$ cat config.mk
export PLATFORM = asap7
export DESIGN_NAME = dsp_mac_pipe
export DESIGN_NICKNAME = d
export VERILOG_FILES = /design/src/rtl/dsp_mac_pipe.sv
export SDC_FILE = /design/constraint.sdc
export NUM_CORES = 2
export LEC_CHECK = 0
export ABC_CLOCK_PERIOD_IN_PS = 960
export BUFFER_PORTS_ARGS = -buffer_cell BUFx2_ASAP7_75t_R
export CORE_MARGIN = 1
export CORE_UTILIZATION = 40
export CORNER = BC
export CTS_CLUSTER_DIAMETER = 8
export DETAILED_ROUTE_END_ITERATION = 10
export GPL_TIMING_DRIVEN = 0
export PLACE_DENSITY = 0.71
export SLEW_MARGIN = 20
export SYNTH_ARGS = -nofsm -noshare
export SYNTH_HDL_FRONTEND = slang
export SYNTH_SLANG_ARGS = --single-unit
$ cat constraint.sdc
# times in ps, capacitances in fF
create_clock -name clk -period 960 [get_ports clk]
set_input_delay 0 -clock clk [delete_from_list [all_inputs] [get_ports clk]]
set_output_delay 0 -clock clk [all_outputs]
set_load 5 [all_outputs]
$ cat src/rtl/dsp_mac_pipe.sv
// Three-stage pipelined pre-add / multiply / post-add MAC with accumulator, global stall
// and optional saturation on overflow of the P_W-bit result.
module dsp_mac_pipe #(
  parameter int unsigned A_W      = 18,
  parameter int unsigned B_W      = 18,
  parameter int unsigned D_W      = 18,
  parameter int unsigned P_W      = 48,
  parameter bit          SATURATE = 1'b0
) (
  input  logic           clk,
  input  logic           RSTN,
  input  logic           in_valid,
  output logic           in_ready,
  input  logic [A_W-1:0] A,
  input  logic [B_W-1:0] B,
  input  logic [D_W-1:0] D,
  input  logic [P_W-1:0] C,
  input  logic [2:0]     MODE,
  output logic           out_valid,
  input  logic           out_ready,
  output logic [P_W-1:0] P,
  output logic           OVF
);

  localparam int unsigned PaW = ((B_W > D_W) ? B_W : D_W) + 1;
  localparam int unsigned MW  = A_W + PaW;
  localparam logic [P_W-1:0] PMax = {1'b0, {(P_W-1){1'b1}}};
  localparam logic [P_W-1:0] PMin = {1'b1, {(P_W-1){1'b0}}};

  if (P_W < MW) begin : g_bad_p_w
    $error("dsp_mac_pipe: P_W must be at least A_W + max(B_W, D_W) + 1");
  end

  // Every stage advances together; a stalled output freezes the whole pipe.
  logic adv;
  assign adv       = !out_valid || out_ready;
  assign in_ready  = adv;

  // S1: registered operands
  logic                  v1_q, v1_d;
  logic signed [A_W-1:0] a1_q, a1_d;
  logic signed [B_W-1:0] b1_q, b1_d;
  logic signed [D_W-1:0] d1_q, d1_d;
  logic signed [P_W-1:0] c1_q, c1_d;
  logic [2:0]            mode1_q, mode1_d;

  // S2: product, post-add operand and accumulate select
  logic                  v2_q, v2_d;
  logic signed [MW-1:0]  m2_q, m2_d;
  logic signed [P_W-1:0] c2_q, c2_d;
  logic                  acc_sel2_q, acc_sel2_d;

  // S3: result, flag and accumulator
  logic                  v3_q, v3_d;
  logic [P_W-1:0]        p_q, p_d;
  logic                  ovf_q, ovf_d;
  logic signed [P_W-1:0] acc_q, acc_d;

  logic signed [PaW-1:0] b_ext, d_ext, pa;
  logic signed [MW-1:0]  m_full;
  logic signed [P_W:0]   r;
  logic                  r_ovf;
  logic [P_W-1:0]        p_res;

  always_comb begin
    b_ext  = PaW'(b1_q);
    d_ext  = PaW'(d1_q);
    pa     = !mode1_q[0] ? b_ext : (mode1_q[1] ? d_ext - b_ext : d_ext + b_ext);
    m_full = MW'(a1_q) * MW'(pa);
  end

  // One guard bit above P_W exposes signed overflow of the post-add.
  always_comb begin
    r     = (P_W+1)'(acc_sel2_q ? acc_q : c2_q) + (P_W+1)'(m2_q);
    r_ovf = r[P_W] ^ r[P_W-1];
    if (r_ovf && SATURATE) begin
      p_res = r[P_W] ? PMin : PMax;
    end else begin
      p_res = r[P_W-1:0];
    end
  end

  always_comb begin
    v1_d       = v1_q;
    a1_d       = a1_q;
    b1_d       = b1_q;
    d1_d       = d1_q;
    c1_d       = c1_q;
    mode1_d    = mode1_q;
    v2_d       = v2_q;
    m2_d       = m2_q;
    c2_d       = c2_q;
    acc_sel2_d = acc_sel2_q;
    v3_d       = v3_q;
    p_d        = p_q;
    ovf_d      = ovf_q;
    acc_d      = acc_q;
    if (adv) begin
      v1_d       = in_valid;
      a1_d       = A;
      b1_d       = B;
      d1_d       = D;
      c1_d       = C;
      mode1_d    = MODE;
      v2_d       = v1_q;
      m2_d       = m_full;
      c2_d       = c1_q;
      acc_sel2_d = mode1_q[2];
      v3_d       = v2_q;
      if (v2_q) begin
        p_d   = p_res;
        ovf_d = r_ovf;
        acc_d = p_res;
      end
    end
  end

  always_ff @(posedge clk or negedge RSTN) begin
    if (!RSTN) begin
      v1_q       <= 1'b0;
      a1_q       <= '0;
      b1_q       <= '0;
      d1_q       <= '0;
      c1_q       <= '0;
      mode1_q    <= '0;
      v2_q       <= 1'b0;
      m2_q       <= '0;
      c2_q       <= '0;
      acc_sel2_q <= 1'b0;
      v3_q       <= 1'b0;
      p_q        <= '0;
      ovf_q      <= 1'b0;
      acc_q      <= '0;
    end else begin
      v1_q       <= v1_d;
      a1_q       <= a1_d;
      b1_q       <= b1_d;
      d1_q       <= d1_d;
      c1_q       <= c1_d;
      mode1_q    <= mode1_d;
      v2_q       <= v2_d;
      m2_q       <= m2_d;
      c2_q       <= c2_d;
      acc_sel2_q <= acc_sel2_d;
      v3_q       <= v3_d;
      p_q        <= p_d;
      ovf_q      <= ovf_d;
      acc_q      <= acc_d;
    end
  end

  assign out_valid = v3_q;
  assign P         = p_q;
  assign OVF       = ovf_q;

endmodule

; ---- After elaboration in Yosys (flattened, before gate mapping)
; Cells that the tools add are included.
[classes]
n_shift = 0
n_reduce_logical = 3
n_eq_ne = 0
n_mul = 1
n_addsub = 3
order_cmp = 0
n_bitwise = 1
n_div = 0
muxes = 3
[ops]
columns = operator, count
row1 = adder 49 x 37 -> 49 bit, 1
row2 = 2-to-1 mux 49 bit, 1
row3 = 2-to-1 mux 19 bit, 2
row4 = multiplier 18 x 19 -> 37 bit, 1
row5 = adder 18 x 18 -> 19 bit, 1
row6 = subtractor 18 x 18 -> 19 bit, 1
row7 = AND reduction 2 bit, 1
row8 = logical NOT 1 bit, 1
row9 = logical OR 1 bit, 1
row10 = bitwise XOR 1 bit, 1
[word_totals]
memories = 0
reg_bits = 243
input_bits = 109
wordCells = 24
out_inout_bits = 51
mem_bits_rw = 0
latch_bits = 0
rom_bits = 0

; ---- Logic depth before layout (Yosys ltp)
[depth]
ltp_word = 4
mapped_depth = 48
ltp_nobuf = 44

; ---- Least setup slack after synthesis
; Ideal clock, no wire load.
[synth_timing]
path_kind = flip-flop to flip-flop
from = register b1_q[4]
to = register m2_q[35]
setup_time_ps = 5.8
t_arrival_ps = 1091.2
path_buffers = 3
path_slack_ps = -137.0
stages_incl_launch_ff = 45
required_ps = 954.2
cell_sequence = DFFASRHQNx1 > BUFx6f > AND5x2 > AO21x1 > XNOR2x2 > AO221x1 > AO221x1 > AND3x1 > OA21x2 > MAJx2 > MAJx2 > NOR2x1 > AOI211x1 > MAJx2 > MAJx2 > XOR2x2 > AO21x1 > BUFx2 > [... 9 more ...] > INVx1 > FAx1 > OR2x2 > MAJx2 > AO32x1 > OA211x2 > AO21x1 > OA31x2 > MAJx2 > OA21x2 > OR3x1 > AO222x2 > MAJx2 > MAJx2 > OA21x2 > MAJx2 > AO21x1 > AO221x1
[synth_between]
elab_chain_len = 4
word_cells_on_any_way = 5
[synth_rtl]
columns = element, line_no
row1 = "start, declared", 42  ; logic signed [B_W-1:0] b1_q, b1_d;
row2 = "start signal, assigned", 122  ; b1_q <= '0;
row3 = "start signal, assigned", 137  ; b1_q <= b1_d;
row4 = adder 18 x 18 -> 19 bit or subtractor 18 x 18 -> 19 bit (tied branches), 68  ; pa = !mode1_q[0] ? b_ext : (mode1_q[1] ? d_ext - b_ext : d_ext + b_ext);
row5 = 2-to-1 mux 19 bit, 68
row6 = 2-to-1 mux 19 bit (*), 68
row7 = multiplier 18 x 19 -> 37 bit (*), 69  ; m_full = MW'(a1_q) * MW'(pa);
row8 = "end signal, assigned", 142  ; m2_q <= m2_d;
row9 = "end, declared", 49  ; logic signed [MW-1:0] m2_q, m2_d;
; Mark *: on every way between the ends. The rest lies on a longest branch, timed or not.
; A chain may end at the register's enable or synchronous reset.

; ---- Final worst setup path
[layout_timing]
from = register b1_q[0]
to = register m2_q[35]
; Same word-level chain as after synthesis.

==> out/qor.yml <==
clock_tree:
  root_buffer: "BUFx8"
  cts.path.max_buffers: 3
  cts_tree: "built"
  cts.clk_slew.worst_paths_ps: 11
  insertion_delay_ps: 78
  cts_made_buffers: 23
  h-tree-depth: 1
  clock-sinks: 243
hold_path:
  hold_class: "input pin to async pin"
finish:
  drive_gt1_frac: 0.4538
  final_util: 0.5044
  nets: 4878
  fin_cells: 4769
  syn2layout_area_growth_pct: 24.93
  final_cell_area_um2: 506.8
  diodes: 0
detailed_routing:
  drt-total-wl_mm: 10.18
  vias_per_cell: 6.675
  drtIter0Drc: 659
  ant_nets: 0
  vias: 31831
  drc: 0
  drt-pass1-iter-count: 5
  drt-wirelength-per-cell_um: 2.134
floorplanning:
  io_pins: 160
  start_util: 0.4038
  rows: 117
  die-width_um: 33.85
  dieArea_mm2: 0.001146
  core_mm2: 0.001005
  die_h_um: 33.85
placed_design:
  post_dp_cell_area_um2: 437.5
  place_inst: 3973
  gp_congestion: 0.6106
  portBuffers: 159
  hpwl_mm: 7.699
synthesis:
  synth_common_cells: "563 x INVx1, 456 x NOR2x1, 309 x FAx1"
  yosys.area.top_type_share: 0.2271
  synth_cells: 3277
  ys_seq_elements: 243
  yosys_warnings: 1
  synthFlopType: "DFFASRHQNx1"
  synth_most_common_cell: "INVx1"
  syn_avg_cell_area_um2: 0.1238
  synth_seq_area_share: 0.2271
  yosysTopAreaCell: "DFFASRHQNx1"
  synth.top_cells.by_area: "DFFASRHQNx1 23%, FAx1 16%, NOR2x1 9.8%, XNOR2x2 7.8%, INVx1 6.1%"
  ys_async_sr_fraction: 1.000
  ys_types: 48
  synth_area_um2: 405.7
sta:
  worstMarginPinSlew_ps: 196.0
  setup_slack_ps: -87.52
  whs_ps: 5.132
  finalCriticalPeriod_ps: 1048
  slew-limit-headroom: 0.3874
  fmax_mhz: 954.6
  clock_skew_ps: 9.771
  finalSetupViolCount: 7
  rsz0062_at_grt: "yes"
  slew_violations: 0
  hold_viol: 0
  fin_crit_sh: 1.091
worst_setup_path:
  crit_type: "register to register"
  endpoint_kind: "register"
  cp.arrival_ps: 1115
  cp-startpoint: "b1_q[0]"
  cp_slowest_stage_delay_ps: 56
  slowest_stage: "DFFASRHQNx1"
  cp_max_fo: 10
  worst_setup_path_start_kind: "register"
  crit_buf_inv: 7
  cp.required_ps: 1028
  timing.rr.start: "b1_q[0]"
  crit_family: "compound AO/OA/AOI/OAI gates"
global_routing:
  grt_max_degree: 106
  grt_pass1_vias: 29971
  gr-total-overflow: 0
  grt_pass1_wl_mm: 15.93
  track_usage: 0.1073
outcome:
  violations: "setup timing"
  status: "finished with violations"
job:
  maxCapViolations: 0
cells by family after synthesis:
logic type / share of synthesized area
AND/OR/NAND/NOR: 0.2289
buffers and inverters: 0.09226
AO/OA/AOI/OAI: 0.1514
adder cells (fa/ha/maj): 0.1781
XOR/XNOR: 0.1222
flip-flops: 0.2271
other: 0.0001078
routing by layer:
| metal | vias to the layer above | global-route usage | routed length (µm) |
|---|---|---|---|
| M5 | 0 | 0.01147 | 168 |
| M4 | 149 | 0.02995 | 1316 |
| M3 | 2048 | 0.2284 | 5177 |
| M2 | 18026 | 0.2513 | 3517 |
| M6 | 0 | 0 | 0 |
| M7 | - | 0 | 0 |
| M1 | 11608 | - | - |
timing repair:
item	4_1_cts	5_1_grt
setup buffers	68	31
endpoints found under the setup margin	13	9
hold buffers	654	2
hold endpoints to repair	247	13
gates cloned	0	1
gates resized for setup	21	17
pin swaps	57	56
worst reg2reg max path: cells and delay by family, from the launching register on:
family / cells / stage delay [ps]
XOR/XNOR: 4 / 126
flip-flops: 1 / 56
AND/OR/NAND/NOR: 4 / 115
buffers and inverters: 7 / 137
AO/OA/AOI/OAI: 17 / 350
adder cells (fa/ha/maj): 9 / 256
metrics by stage:
stage	setup slack, ps	setup TNS, ps
global placement	-168.3	-1040
CTS	-98.39	-475.8
finish	-87.52	-404.0
global route	-116.7	-620.2
detailed placement	-173.1	-1077
floorplan	-92.35	-412.6
flip-flops by register name, indices dropped and copies added, names as in the netlist:
register    flops
v1_q            1
b1_q           18
v2_q            1
m2_q           37
P              48
OVF             1
mode1_q         3
d1_q           18
out_valid       1
a1_q           18
acc_sel2_q      1
c2_q           48
c1_q           48
placed cells by master (no fill, tap or decap), types with 23 or more instances in the layout:
| cell | n |
|---|---|
| BUFx2 | 963 |
| INVx1 | 561 |
| NOR2x1 | 454 |
| FAx1 | 309 |
| AO21x1 | 268 |
| AND2x2 | 249 |
| DFFASRHQNx1 | 243 |
| TIEHIx1 | 243 |
| XNOR2x2 | 197 |
| OR2x2 | 132 |
| XOR2x2 | 111 |
| BUFx3 | 101 |
| NAND2x1 | 78 |
| OA21x2 | 75 |
| MAJx2 | 70 |
| AOI21x1 | 69 |
| OR3x1 | 48 |
| AND3x1 | 33 |
| OA211x2 | 29 |
| OAI21x1 | 27 |
| BUFx16f | 23 |
worst paths after layout:
| path | end | slack, ps | cells past startpoint |
|---|---|---|---|
| min | a1_q[9] | 5 | 7 |
| max | m2_q[35] | -88 | 41 |
| max reg2reg | m2_q[35] | -88 | 41 |
| min reg2reg | c2_q[3] | 33 | 1 |
| max in group asynchronous | P[32] | 762 | 9 |
| min in group clk | d1_q[13] | 6 | 8 |
cell type report:
cell class,count,area [µm²]
Buffer,169,13.60
Clock buffer,26,7.582
Clock inverter,15,3.805
Fill cell,5130,497.9
Inverter,563,24.65
Multi-Input combinational cell,2299,276.3
Sequential cell,243,92.12
Tap cell,293,8.544
Tie cell,243,10.63
Timing Repair Buffer,918,69.55
Power is left out: the tool's default activity adds up to more than one toggle a clock period on the data nets, which glitch-free logic cannot reach.
